===== src/rtl/instr_mem_controller.sv =====
// Instruction-memory controller: NUM_CHANNELS independent channels serving NUM_CONSUMERS fetchers.
// Optional macro IMC_ROUND_ROBIN_EN selects a round-robin claim scan; the default is fixed priority.
//   state    | meaning
//   IDLE     | channel free, claims one eligible consumer
//   WAITING  | memory request outstanding, address held stable
//   RELAYING | response delivered, ownership kept until the consumer drops valid
module instr_mem_controller #(
   parameter int NUM_CONSUMERS = 4,
   parameter int NUM_CHANNELS  = 1,
   parameter int ADDR_WIDTH    = 16,
   parameter int DATA_WIDTH    = 16
) (
   input  logic                                        clk,
   input  logic                                        reset,
   input  logic [NUM_CONSUMERS-1:0]                    consumer_read_valid,
   input  logic [NUM_CONSUMERS-1:0][ADDR_WIDTH-1:0]    consumer_read_address,
   output logic [NUM_CONSUMERS-1:0]                    consumer_read_ready,
   output logic [NUM_CONSUMERS-1:0][DATA_WIDTH-1:0]    consumer_read_data,
   output logic [NUM_CHANNELS-1:0]                     mem_read_valid,
   output logic [NUM_CHANNELS-1:0][ADDR_WIDTH-1:0]     mem_read_address,
   input  logic [NUM_CHANNELS-1:0]                     mem_read_ready,
   input  logic [NUM_CHANNELS-1:0][DATA_WIDTH-1:0]     mem_read_data
);

   localparam int IDX_W = (NUM_CONSUMERS > 1) ? $clog2(NUM_CONSUMERS) : 1;

   typedef enum logic [1:0] {IDLE, WAITING, RELAYING} state_t;

   state_t                       state [NUM_CHANNELS];
   logic [IDX_W-1:0]             owner [NUM_CHANNELS];
   logic [NUM_CHANNELS-1:0]      claim_hit;
   logic [IDX_W-1:0]             claim_idx [NUM_CHANNELS];
   logic [NUM_CONSUMERS-1:0]     taken;
   logic                         grant_any;
   logic [IDX_W-1:0]             grant_last;

`ifdef IMC_ROUND_ROBIN_EN
   logic [IDX_W-1:0]             rr_ptr;
`endif

   // Busy channels mask their owners first; idle channels then claim in index order
   // so a lower channel always wins a consumer both could see.
   always_comb begin
      int cand;
      taken      = '0;
      claim_hit  = '0;
      grant_any  = 1'b0;
      grant_last = '0;
      cand       = 0;
      for (int ch = 0; ch < NUM_CHANNELS; ch++) begin
         claim_idx[ch] = '0;
         if (state[ch] != IDLE)
            taken[owner[ch]] = 1'b1;
      end
      for (int ch = 0; ch < NUM_CHANNELS; ch++) begin
         if (state[ch] == IDLE) begin
            for (int k = 0; k < NUM_CONSUMERS; k++) begin
`ifdef IMC_ROUND_ROBIN_EN
               cand = (int'(rr_ptr) + 1 + k) % NUM_CONSUMERS;
`else
               cand = k;
`endif
               if (!claim_hit[ch] && consumer_read_valid[cand] && !taken[cand]) begin
                  claim_hit[ch] = 1'b1;
                  claim_idx[ch] = IDX_W'(cand);
               end
            end
         end
         if (claim_hit[ch]) begin
            taken[claim_idx[ch]] = 1'b1;
            grant_any            = 1'b1;
            grant_last           = claim_idx[ch];
         end
      end
   end

   always_ff @(posedge clk) begin
      if (reset) begin
         for (int ch = 0; ch < NUM_CHANNELS; ch++) begin
            state[ch] <= IDLE;
            owner[ch] <= '0;
         end
         mem_read_valid      <= '0;
         mem_read_address    <= '0;
         consumer_read_ready <= '0;
         consumer_read_data  <= '0;
`ifdef IMC_ROUND_ROBIN_EN
         rr_ptr              <= '0;
`endif
      end else begin
         consumer_read_ready <= '0;
         for (int ch = 0; ch < NUM_CHANNELS; ch++) begin
            case (state[ch])
               IDLE: begin
                  if (claim_hit[ch]) begin
                     owner[ch]            <= claim_idx[ch];
                     mem_read_address[ch] <= consumer_read_address[claim_idx[ch]];
                     mem_read_valid[ch]   <= 1'b1;
                     state[ch]            <= WAITING;
                  end
               end
               WAITING: begin
                  // The response is relayed even if the consumer has since dropped valid.
                  if (mem_read_ready[ch]) begin
                     mem_read_valid[ch]               <= 1'b0;
                     consumer_read_ready[owner[ch]]   <= 1'b1;
                     consumer_read_data[owner[ch]]    <= mem_read_data[ch];
                     state[ch]                        <= RELAYING;
                  end
               end
               RELAYING: begin
                  if (!consumer_read_valid[owner[ch]])
                     state[ch] <= IDLE;
               end
               default: state[ch] <= IDLE;
            endcase
         end
`ifdef IMC_ROUND_ROBIN_EN
         if (grant_any)
            rr_ptr <= grant_last;
`endif
      end
   end

endmodule

===== config.mk =====
export PLATFORM = asap7
export DESIGN_NAME = instr_mem_controller
export DESIGN_NICKNAME = d
export VERILOG_FILES = /design/src/rtl/instr_mem_controller.sv
export SDC_FILE = /design/constraint.sdc
export NUM_CORES = 1
export LEC_CHECK = 0
export BUFFER_PORTS_ARGS = -buffer_cell BUFx2_ASAP7_75t_R
export CAP_MARGIN = 5
export CELL_PAD_IN_SITES_DETAIL_PLACEMENT = 2
export CELL_PAD_IN_SITES_GLOBAL_PLACEMENT = 2
export CORE_UTILIZATION = 31
export CORNER = TC
export DETAILED_ROUTE_END_ITERATION = 12
export GPL_TIMING_DRIVEN = 1
export PLACE_DENSITY_LB_ADDON = 0.1
export SYNTH_ARGS = -nofsm -noshare
export SYNTH_HDL_FRONTEND = slang
export SYNTH_SLANG_ARGS = --single-unit

===== constraint.sdc =====
# times in ps, capacitances in fF
create_clock -name clk -period 290 [get_ports clk]
set_input_delay 0 -clock clk [delete_from_list [all_inputs] [get_ports clk]]
set_output_delay 0 -clock clk [all_outputs]
set_load 2 [all_outputs]

==> key figures, run 1 <==
Critical path
  – Startpoint types: register
  – Critical path class: reg2reg
  – CP startpoint: state[0][0]$_SDFFCE_PP0P_
  – Slowest CP cell: DFFHQNx1
  – CP dominant cell by count: AO21x1
  – Critical path arrival: 350 ps
  – CP max stage delay: 65 ps
  – Required @ worst endpoint: 355 ps
  – FF-to-FF setup slack: 5 ps
  – Worst Setup EP: mem_read_address[8]$_SDFFE_PP0P_
  – Reg-to-reg startpoint: state[0][0]$_SDFFCE_PP0P_
  – Worst setup EP type: register
  – R2R depth: 7
  – CP cell instances: NAND2x1, OR4x2, BUFx3, AO21x1, AO21x1, AO32x1, BUFx2
  – FF-to-FF End: mem_read_address[8]$_SDFFE_PP0P_
  – CP max FO: 13

Die
  – Initial Util: 31.4%
  – Row count: 51
  – IO Count: 172
  – Die height: 15.9 µm
  – DIE AREA: 253 µm²
  – Die W: 15.9 µm
  – Core area: 191 µm²

STA
  – Crit share post-route: 98.1%
  – Slew @ Worst Pin: 87.8 ps
  – Slew margin rel.: 72.6%
  – Final Hold Viols: 0
  – Min Clock Period, post-route: 285 ps
  – Skew final: 4.29 ps
  – RSZ-0062 raised after global routing: yes
  – Setup violations, final: 0
  – Final Max Tran Viols: 0
  – Max Freq: 3510 MHz

Detailed routing
  – Starting DRT DRC Count: 105
  – Drt drc: 0
  – Vias per inst: 6.26
  – WL/cell: 2.13 µm
  – TritonRoute pass-1 iters: 4
  – Via Count: 5584
  – WL final: 1.90 mm
  – ANT nets after route: 0

Final layout
  – Share of cells above drive strength 1: 57.6%
  – Area Growth Syn to Fin: 44.5%
  – Area of the multi-input gates: 26.7 µm²
  – NumNets Final: 873
  – Fill cells: 1370
  – Diodes inserted: 0
  – Final cell count without fillers: 892
  – Finished layout cell area: 86.6 µm²
  – Storage cell area: 26.0 µm²

Logic synthesis
  – Distinct cells, synth: 27
  – Top post-synthesis cells by area: DFFHQNx1 (43%), OA211x2 (13%), NAND2x1 (10%)
  – Synthesized cell area: 59.9 µm²
  – Largest area contributor in the netlist: DFFHQNx1
  – Count leader, synth: INVx1
  – Cells after synthesis: 480
  – Ys async rst share: 0%
  – Sequential fraction of the synthesis area: 43.3%
  – Mean post-synth cell area: 0.125 µm²
  – Synth top area share: 43.3%
  – Synthesized flop and latch total: 89
  – Yosys Warn Count: 1
  – Post-synth top cells: INVx1 (93), DFFHQNx1 (89), NAND2x1 (69)
  – Syn nets: 567
  – Top_reg_cell synth: DFFHQNx1

Clock network
  – Clk pin slew, worst setup/hold paths: 28 ps
  – H-tree depth: 3
  – CTS root buffer: BUFx4
  – CTS Buf Count: 9
  – Sink Count: 89
  – Clk buf depth: 2
  – Worst-Skew Late Latency: 66 ps
  – CTS tree: built

Pwr
  – Power per cell area: 10100 nW/µm²
  – Peak supply drop: 0.00285 V
  – Lkg Pwr: 83.3 nW

GRT
  – Global-route wire length before repair: 2.86 mm
  – GRT overflow: 0
  – GRT Util Overall: 8.97%
  – Vias in the first global route: 5914
  – Pin count of the biggest net entering global routing: 36

Placement
  – Gp weighted congestion: 0.547
  – Placed cells: 727
  – Placed inst area: 73.4 µm²
  – DP HPWL: 1.22 mm
  – Port Buffers: 171

Run status
  – Run status: complete, no violations

Worst hold path
  – Hold Crit Start: mem_read_data[0]
  – HP Class: in2reg

Flow run
  – Max cap viols: 0
==> stage by stage <==
step | setup TNS [ps] | util (%) | hold WS [ps] | total power, mW | setup slack, ps
global placement | 0 | 38.4 | 30.3 | 0.581 | 33.4
floorplan | 0 | - | 19.4 | 0.529 | 24.7
global route | -13.9 | 45.3 | 2.03 | 0.897 | -3.73
CTS | 0 | 44.8 | 0.313 | 0.872 | 4.86
finish | 0 | 45.3 | 4.84 | 0.870 | 5.37
detailed placement | 0 | 38.4 | 31.4 | 0.583 | 27.2
==> layout by cell type, fill, tap and decap left out, types with 2 or more instances in the layout <==
cell,instances
INVx6,2
AO221x1,10
BUFx10,2
AO32x2,4
OR4x1,2
BUFx4,9
BUFx6f,6
AND3x1,13
BUFx2,316
AO21x1,14
OR2x2,12
BUFx3,10
OA211x2,67
INVx1,93
AND4x1,2
AO32x1,13
NOR2x1,6
OR3x1,18
NAND2x1,70
AND2x2,4
NAND3x1,2
OA21x2,17
DFFHQNx1,89
==> cell type report <==
cell class | count | share of cell area (%)
Multi-Input combinational cell | 261 | 30.8
Clock inverter | 3 | 0.387
Sequential cell | 89 | 30.0
Clock buffer | 12 | 2.04
Timing Repair Buffer | 332 | 28.6
Inverter | 93 | 4.70
Tap cell | 102 | 3.43
==> kinds of logic (layout without fill, tap and decap cells) <==
logic type      count (synthesis)  after routing  synth area share [%]
buf+inv                       131            440                  12.3
compound gates                128            128                  24.5
flops                          89             89                  43.3
simple gates                  132            133                  19.9
==> how the worst min path moves through the flow <==
stage,to,cells after the start
3_3_place_gp,state[0][1]$_SDFFCE_PP0P_,2
4_1_cts,consumer_read_data[33]$_SDFFE_PP0P_,4
6_report,consumer_read_data[16]$_SDFFE_PP0P_,4
2_1_floorplan,consumer_read_data[0]$_SDFFE_PP0P_,1
3_5_place_dp,state[0][1]$_SDFFCE_PP0P_,2
5_1_grt,mem_read_address[13]$_SDFFE_PP0P_,5
==> per-layer routing <==
layer | wire [µm] | vias to the layer above | GRT usage, %
M1 | - | 2218 | -
M2 | 708 | 2968 | 18.4
M3 | 931 | 264 | 18.8
M4 | 120 | 134 | 2.46
M5 | 136 | 0 | 3.97
M6 | 0 | 0 | 0
M7 | 0 | - | 0
==> power by group <==
| part | total (mW) | switching (mW) | internal (mW) |
|---|---|---|---|
| Clock | 0.262 | 0.135 | 0.126 |
| Combinational | 0.205 | 0.0918 | 0.113 |
| Sequential | 0.404 | 0.0115 | 0.392 |
==> sequential cells by signal, indices dropped and copies added, names as in the netlist <==
signal,flops
state,2
mem_read_valid,1
mem_read_address,16
owner,2
consumer_read_data,64
consumer_read_ready,4
==> critical path: cells and delay by family, from the launching register on <==
family / cells / cell delay (ps)
and+or+nand+nor: 2 / 84
AOI/OAI and AO/OA: 3 / 75
DFF: 1 / 65
buffers and inverters: 2 / 57
==> what timing repair did <==
action,4_1_cts,5_1_grt
setup buffers,0,1
resized for setup,0,8
hold buffers,140,7
endpoints found under the setup margin,0,8
hold endpoints to repair,88,8
Note: power is estimated with default switching activity, not from simulation.
==> run 2, diff against run 1 <==
==> config.mk (replaced) <==
export PLATFORM = asap7
export DESIGN_NAME = instr_mem_controller
export DESIGN_NICKNAME = d
export VERILOG_FILES = /design/src/rtl/instr_mem_controller.sv
export SDC_FILE = /design/constraint.sdc
export NUM_CORES = 1
export LEC_CHECK = 0
export BUFFER_PORTS_ARGS = -buffer_cell BUFx2_ASAP7_75t_R
export CAP_MARGIN = 5
export CORE_UTILIZATION = 51
export CORNER = TC
export DETAILED_ROUTE_END_ITERATION = 12
export GPL_TIMING_DRIVEN = 1
export PLACE_DENSITY = 0.82
export SLEW_MARGIN = 20
export SYNTH_ARGS = -nofsm -noshare
export SYNTH_HDL_FRONTEND = slang
export SYNTH_SLANG_ARGS = --single-unit
==> constraint.sdc (replaced) <==
# times in ps, capacitances in fF
create_clock -name clk -period 290 [get_ports clk]
set_input_delay 0 -clock clk [delete_from_list [all_inputs] [get_ports clk]]
set_output_delay 0 -clock clk [all_outputs]
set_load 5 [all_outputs]
==> run 2 against run 1 <==
Compared with the run above:
- sequential cell count unchanged
- first-iteration DRC count up 44%
- sequential share of layout area up 0.28 points
==> key figures, run 2 (synthesized netlist as in run 1, its figures left out) <==
GRT
  – GRT Util Overall: 12.0% (+3.1 points)
  – GRT overflow: 0 (unchanged)
  – Vias in the first global route: 5652 (-4.4%)
  – Pin count of the biggest net entering global routing: 51 (+42%)
  – Global-route wire length before repair: 2.58 mm (-10%)

Final layout
  – NumNets Final: 869 (-0.46%)
  – Commonest non-fill, non-tap cell in the layout: BUFx2
  – Share of cells above drive strength 1: 57.4% (-0.16 points)
  – Diodes inserted: 0 (unchanged)
  – Storage cell area: 26.0 µm² (unchanged)
  – Area of the multi-input gates: 26.6 µm² (-0.38%)
  – Biggest regs: consumer_read_data: 64 flops, mem_read_address: 16 flops, consumer_read_ready: 4 flops
  – Largest register FFs: 64 (unchanged)
  – Commonest non-fill, non-tap cells in the layout: BUFx2 (318), INVx1 (93), DFFHQNx1 (89)
  – Area Growth Syn to Fin: 43.1%
  – Fill cells: 530 (-61%)
  – Largest Register: consumer_read_data

STA
  – Slew margin rel.: 67.7% (-4.9 points)
  – Crit share post-route: 98.4% (+0.27 points)
  – RSZ-0062 raised after global routing: yes
  – Min Clock Period, post-route: 285 ps (+0.795 ps)
  – Max Freq: 3500 MHz (-0.28%)
  – Setup violations, final: 0 (unchanged)
  – Setup TNS Final: 0 ps (unchanged)
  – Slew @ Worst Pin: 103 ps (+15.6 ps)
  – Final Max Tran Viols: 0 (unchanged)
  – Skew final: 3.54 ps (-0.753 ps)
  – Final Hold Viols: 0 (unchanged)

Detailed routing
  – Routed length on M3: 854 µm (-8.3%)
  – WL final: 1.67 mm (-12%)
  – Routed length on M4: 165 µm (+38%)
  – Vias per inst: 6.57 (+5.0%)
  – M2 wire length: 502 µm (-29%)
  – WL/cell: 1.93 µm (-9.1%)
  – Starting DRT DRC Count: 151 (+44%)
  – ANT nets after route: 0 (unchanged)
  – Via Count: 5686 (+1.8%)
  – TritonRoute pass-1 iters: 4 (unchanged)
  – Drt drc: 0 (unchanged)

Clock network
  – Sink Count: 89 (unchanged)
  – CTS Buf Count: 9 (unchanged)
  – CTS tree: built
  – CTS root buffer: BUFx4
  – Worst-Skew Late Latency: 65 ps (about the same)
  – Clk buf depth: 2 (unchanged)
  – Clk pin slew, worst setup/hold paths: 27 ps (about the same)
  – H-tree depth: 3 (unchanged)

Critical path
  – Startpoint types: register
  – FF-to-FF setup slack: 5 ps (about the same)
  – Worst setup EP type: register
  – CP max FO: 33 (+20)
  – WP buf/inv: 4 (+2)
  – Critical path arrival: 341 ps (-9 ps)
  – CP max stage delay: 60 ps (-5 ps)
  – Required @ worst endpoint: 345 ps (-10 ps)
  – Slowest CP cell: DFFHQNx1
  – CP cell instances: BUFx3, INVx1, NAND3x1, OR3x1, BUFx6f, NAND2x1, OA211x2, BUFx2
  – Critical path class: reg2reg
  – CP delay by family, top: buffers and inverters

Worst hold path
  – HP Class: in2reg

Run status
  – Run status: complete, no violations

Pwr
  – Power, Total: 0.862 mW (-0.96%)
  – Peak supply drop: 0.00596 V (+110%)
  – Lkg Pwr: 82.1 nW (-1.5%)
  – Power per cell area: 10000 nW/µm² (about the same)

Die
  – Core area: 114 µm² (-40%)
  – Die height: 12.8 µm (-19%)
  – IO Count: 172 (unchanged)
  – Initial Util: 52.7% (+21 points)
  – Row count: 39 (-24%)
  – DIE AREA: 165 µm² (-35%)
  – Die W: 12.8 µm (-19%)

Placement
  – DP HPWL: 1.06 mm (-13%)
  – Gp weighted congestion: 0.530 (-3.2%)
  – Port Buffers: 171 (unchanged)

Flow run
  – Max cap viols: 0 (unchanged)
==> run 2: power breakdown <==
group,total [mW],internal (mW),switching [mW],leakage [nW]
combinational,0.225,0.112,0.113,60.1
clock,0.233,0.102,0.131,2.31
sequential,0.404,0.392,0.0117,19.7
total,0.862,0.606,0.256,82.1
==> run 2: final cells by class <==
| class | count | share of cell area (%) |
|---|---|---|
| multi-input cells | 260 | 31.0 |
| flip-flops and latches | 89 | 30.3 |
| repair buffers | 329 | 28.7 |
| inverters | 93 | 4.74 |
| well taps | 78 | 2.65 |
| clock buffers | 13 | 1.77 |
| clock inverters | 3 | 0.867 |
==> run 2: metrics by stage <==
step | instances | hold WS, ps | util, % | cell area (µm²) | setup WS (ps)
after global routing | 865 | 0.787 | 75.4 | 85.8 | -4.48
after CTS | 854 | 0.0384 | 74.6 | 84.8 | 2.92
after detailed placement | 701 | 31.0 | 63.8 | 72.6 | 25.9
after floorplan | 480 | 19.4 | - | 59.9 | 24.6
after global placement | 701 | 29.8 | 63.8 | 72.6 | 30.9
final | 865 | 2.93 | 75.4 | 85.8 | 4.57
==> run 2: path summary, 6_finish.rpt <==
check,to,cells past startpoint,startpoint
setup reg to reg,consumer_read_data[7]$_SDFFE_PP0P_,8,state[0][0]$_SDFFCE_PP0P_
setup / recovery,consumer_read_data[7]$_SDFFE_PP0P_,8,state[0][0]$_SDFFCE_PP0P_
hold / removal,mem_read_address[10]$_SDFFE_PP0P_,4,consumer_read_address[42]
hold reg to reg,mem_read_address[7]$_SDFFE_PP0P_,2,mem_read_address[7]$_SDFFE_PP0P_
==> run 2: layer usage <==
metal / share of wire (%) / vias up / track usage, %
M3: 51 / 449 / 25.6
M5: 8.9 / 4 / 6.84
M7: 0 / - / 0
M1: - / 2210 / -
M2: 30 / 2850 / 23.0
M6: 0 / 4 / 0
M4: 9.9 / 169 / 3.36
==> run 2: worst reg2reg max path, stage delays in order (launching register included) <==
cell and delay (ps):
DFFHQNx1 60, BUFx3 25, INVx1 16, NAND3x1 28, OR3x1 38, BUFx6f 28, NAND2x1 34, OA211x2 29
BUFx2 18
==> run 2: what timing repair did <==
action	4_1_cts	5_1_grt
setup buffers	0	2
gates resized for setup	0	2
setup endpoints to repair	0	8
hold endpoints to repair	88	27
hold buffers	137	9
==> run 3, diff against run 2 <==
--- a/config.mk
+++ b/config.mk
@@ -5,13 +5,13 @@
 export SDC_FILE = /design/constraint.sdc
 export NUM_CORES = 1
 export LEC_CHECK = 0
-export BUFFER_PORTS_ARGS = -buffer_cell BUFx2_ASAP7_75t_R
 export CAP_MARGIN = 5
-export CORE_UTILIZATION = 51
+export CORE_UTILIZATION = 37
 export CORNER = TC
+export CTS_BUF_LIST = BUFx8_ASAP7_75t_R
 export DETAILED_ROUTE_END_ITERATION = 12
+export DONT_BUFFER_PORTS = 1
 export GPL_TIMING_DRIVEN = 1
-export PLACE_DENSITY = 0.82
 export SLEW_MARGIN = 20
 export SYNTH_ARGS = -nofsm -noshare
 export SYNTH_HDL_FRONTEND = slang
==> run 3 against run 2 <==
Compared with the run above:
- global-route usage is 4.1 points lower
- worst hold slack hardly changed
- die area is 32% higher
- clock-buffer cell count is 4 lower
- critical path type unchanged
==> key figures, run 3 (synthesized netlist as in run 1, its figures left out) <==
Detailed routing
  – Starting DRT DRC Count: 155 (+2.6%)
  – Drt drc: 0 (unchanged)
  – Max Used Layer: M5
  – M2 wire length: 532 µm (+6.0%)
  – Routed length on M4: 154 µm (-6.7%)
  – Via Count: 4977 (-12%)
  – TritonRoute pass-1 iters: 4 (unchanged)
  – Vias per inst: 6.82 (+3.7%)
  – ANT nets after route: 0 (unchanged)
  – WL final: 1.49 mm (-11%)
  – WL/cell: 2.04 µm (+5.5%)
  – Routed length on M3: 663 µm (-22%)

STA
  – Skew final: 3.17 ps (-0.370 ps)
  – Max Freq: 3500 MHz (about the same)
  – Setup TNS Final: 0 ps (unchanged)
  – Setup violations, final: 0 (unchanged)
  – Final Hold Viols: 0 (unchanged)
  – Worst Hold Margin: 2.98 ps (+0.0466 ps)
  – Slew @ Worst Pin: 103 ps (-0.895 ps)
  – Crit share post-route: 98.5% (about the same)
  – Min Clock Period, post-route: 286 ps (+0.0952 ps)
  – Slew margin rel.: 68.0% (+0.28 points)
  – Final Max Tran Viols: 0 (unchanged)

Pwr
  – Comb power frac: 21.6% (-4.5 points)
  – Switching Share: 30.2% (+0.53 points)
  – Clock power frac: 31.3% (+4.3 points)
  – Sequential Power Share: 47.1% (+0.2 points)
  – Internal power: 0.600 mW (-1.1%)
  – Peak supply drop: 0.00342 V (-43%)
  – Sw power: 0.259 mW (+1.5%)
  – Lkg Pwr: 70.0 nW (-15%)
  – Power per cell area: 11400 nW/µm² (+13%)

Clock network
  – H-tree depth: 3 (unchanged)
  – CTS Buf Count: 9 (unchanged)
  – Sink Count: 89 (unchanged)
  – CTS tree: built
  – Clk pin slew, worst setup/hold paths: 19 ps (-8 ps)
  – Worst-Skew Late Latency: 55 ps (-10 ps)
  – Clk buf depth: 2 (unchanged)
  – CTS root buffer: BUFx8

Final layout
  – Commonest non-fill, non-tap cell in the layout: BUFx2
  – Commonest non-fill, non-tap cells in the layout: BUFx2 (167), INVx1 (93), DFFHQNx1 (89)
  – Diodes inserted: 0 (unchanged)
  – Share of cells above drive strength 1: 47.3% (-10 points)
  – Largest Register: consumer_read_data
  – NumNets Final: 720 (-17%)
  – Area of the multi-input gates: 26.6 µm² (about the same)
  – Largest register FFs: 64 (unchanged)
  – Area Growth Syn to Fin: 26.1%
  – Biggest regs: consumer_read_data: 64 flops, mem_read_address: 16 flops, consumer_read_ready: 4 flops
  – Storage cell area: 26.0 µm² (unchanged)
  – Fill cells: 820 (+55%)

Critical path
  – CP cell instances: NAND2x1, OR3x1, BUFx6f, AND3x1, AO221x1, AO32x2, BUFx2
  – R2R depth: 7 (-1)
  – Required @ worst endpoint: 340 ps (-5 ps)
  – Slowest CP cell: DFFHQNx1
  – FF-to-FF End: mem_read_address[10]$_SDFFE_PP0P_
  – FF-to-FF setup slack: 4 ps (about the same)
  – Worst setup EP type: register
  – Reg-to-reg startpoint: state[0][0]$_SDFFCE_PP0P_
  – Critical path arrival: 336 ps (-5 ps)
  – Critical path class: reg2reg
  – CP max stage delay: 61 ps (about the same)
  – Startpoint types: register
  – CP max FO: 19 (-42%)

GRT
  – GRT overflow: 0 (unchanged)
  – Vias in the first global route: 4499 (-20%)
  – GRT Util Overall: 7.96% (-4.1 points)
  – Global-route wire length before repair: 2.18 mm (-15%)
  – Pin count of the biggest net entering global routing: 68 (+33%)

Die
  – DIE AREA: 217 µm² (+32%)
  – IO Count: 172 (unchanged)
  – Initial Util: 38.0% (-15 points)
  – Core area: 158 µm² (+39%)
  – Die height: 14.7 µm (+15%)
  – Row count: 46 (+18%)
  – Die W: 14.7 µm (+15%)

Placement
  – Gp weighted congestion: 0.558 (+5.4%)
  – Port Buffers: 0 (-100%)
  – DP HPWL: 1.02 mm (-3.9%)

Worst hold path
  – HP Class: in2reg
  – Hold Path End: mem_read_address[14]$_SDFFE_PP0P_
  – Hold Crit Depth: 4 (unchanged)
  – Hold Crit Start: consumer_read_address[14]

Run status
  – Run status: complete, no violations

Flow run
  – Max cap viols: 0 (unchanged)
==> run 3: cell count changes in the layout (fill, tap and decap cells not counted), sizes merged <==
cell     change
CKINVDC      -1
INV          +5
BUF        -153
==> run 3: worst max-delay path by stage <==
stage,to,cells after the start,from
floorplan,mem_read_address[10]$_SDFFE_PP0P_,7,state[0][1]$_SDFFCE_PP0P_
global placement,mem_read_address[11]$_SDFFE_PP0P_,7,state[0][1]$_SDFFCE_PP0P_
detailed placement,mem_read_address[11]$_SDFFE_PP0P_,6,state[0][0]$_SDFFCE_PP0P_
CTS,mem_read_address[15]$_SDFFE_PP0P_,9,state[0][1]$_SDFFCE_PP0P_
global route,mem_read_address[10]$_SDFFE_PP0P_,7,state[0][0]$_SDFFCE_PP0P_
finish,mem_read_address[10]$_SDFFE_PP0P_,7,state[0][0]$_SDFFCE_PP0P_
==> run 3: power groups by stage <==
stage	combinational, mW	clock, mW	sequential, mW
3_5_place_dp	0.139	0	0.419
6_report	0.186	0.269	0.405
2_1_floorplan	0.133	0	0.417
4_1_cts	0.171	0.275	0.405
3_3_place_gp	0.138	0	0.419
5_1_grt	0.193	0.286	0.405
==> run 3: per-stage QoR <==
step	worst slack [ps]	power [mW]	cells	cell area, µm²	util (%)
final	4.48	0.859	730	75.6	47.9
after floorplan	24.6	0.550	480	59.9	-
after CTS	6.38	0.851	676	71.6	45.4
after global routing	-0.138	0.884	730	75.6	47.9
after detailed placement	30.2	0.558	547	60.8	38.6
after global placement	33.0	0.557	547	60.8	38.6
==> run 3: critical path: cells and delay by family, from the launching register on <==
kind                   cells  cell delay, ps
and+or+nand+nor            3              96
DFF                        1              61
AOI/OAI and AO/OA          2              65
buffers and inverters      2              54
==> run 3: repair_timing <==
action	in CTS	in global routing
endpoints found under the setup margin	0	4
endpoints found under the hold margin	89	18
resized for setup	0	1
setup buffers	0	0
hold buffers	113	54
==> run 3: per-layer routing <==
layer,vias up,track usage (%)
M7,-,0
M4,140,2.83
M1,1912,-
M5,0,5.10
M2,2543,16.8
M6,0,0
M3,382,14.6
==> run 3: cell type report <==
| class | count | area share [%] |
|---|---|---|
| clock buffer | 9 | 2.08 |
| clock inverter | 7 | 1.25 |
| inverter | 93 | 5.38 |
| multi-input combinational | 260 | 35.2 |
| sequential | 89 | 34.3 |
| tap | 92 | 3.55 |
| timing repair buffer | 180 | 18.2 |
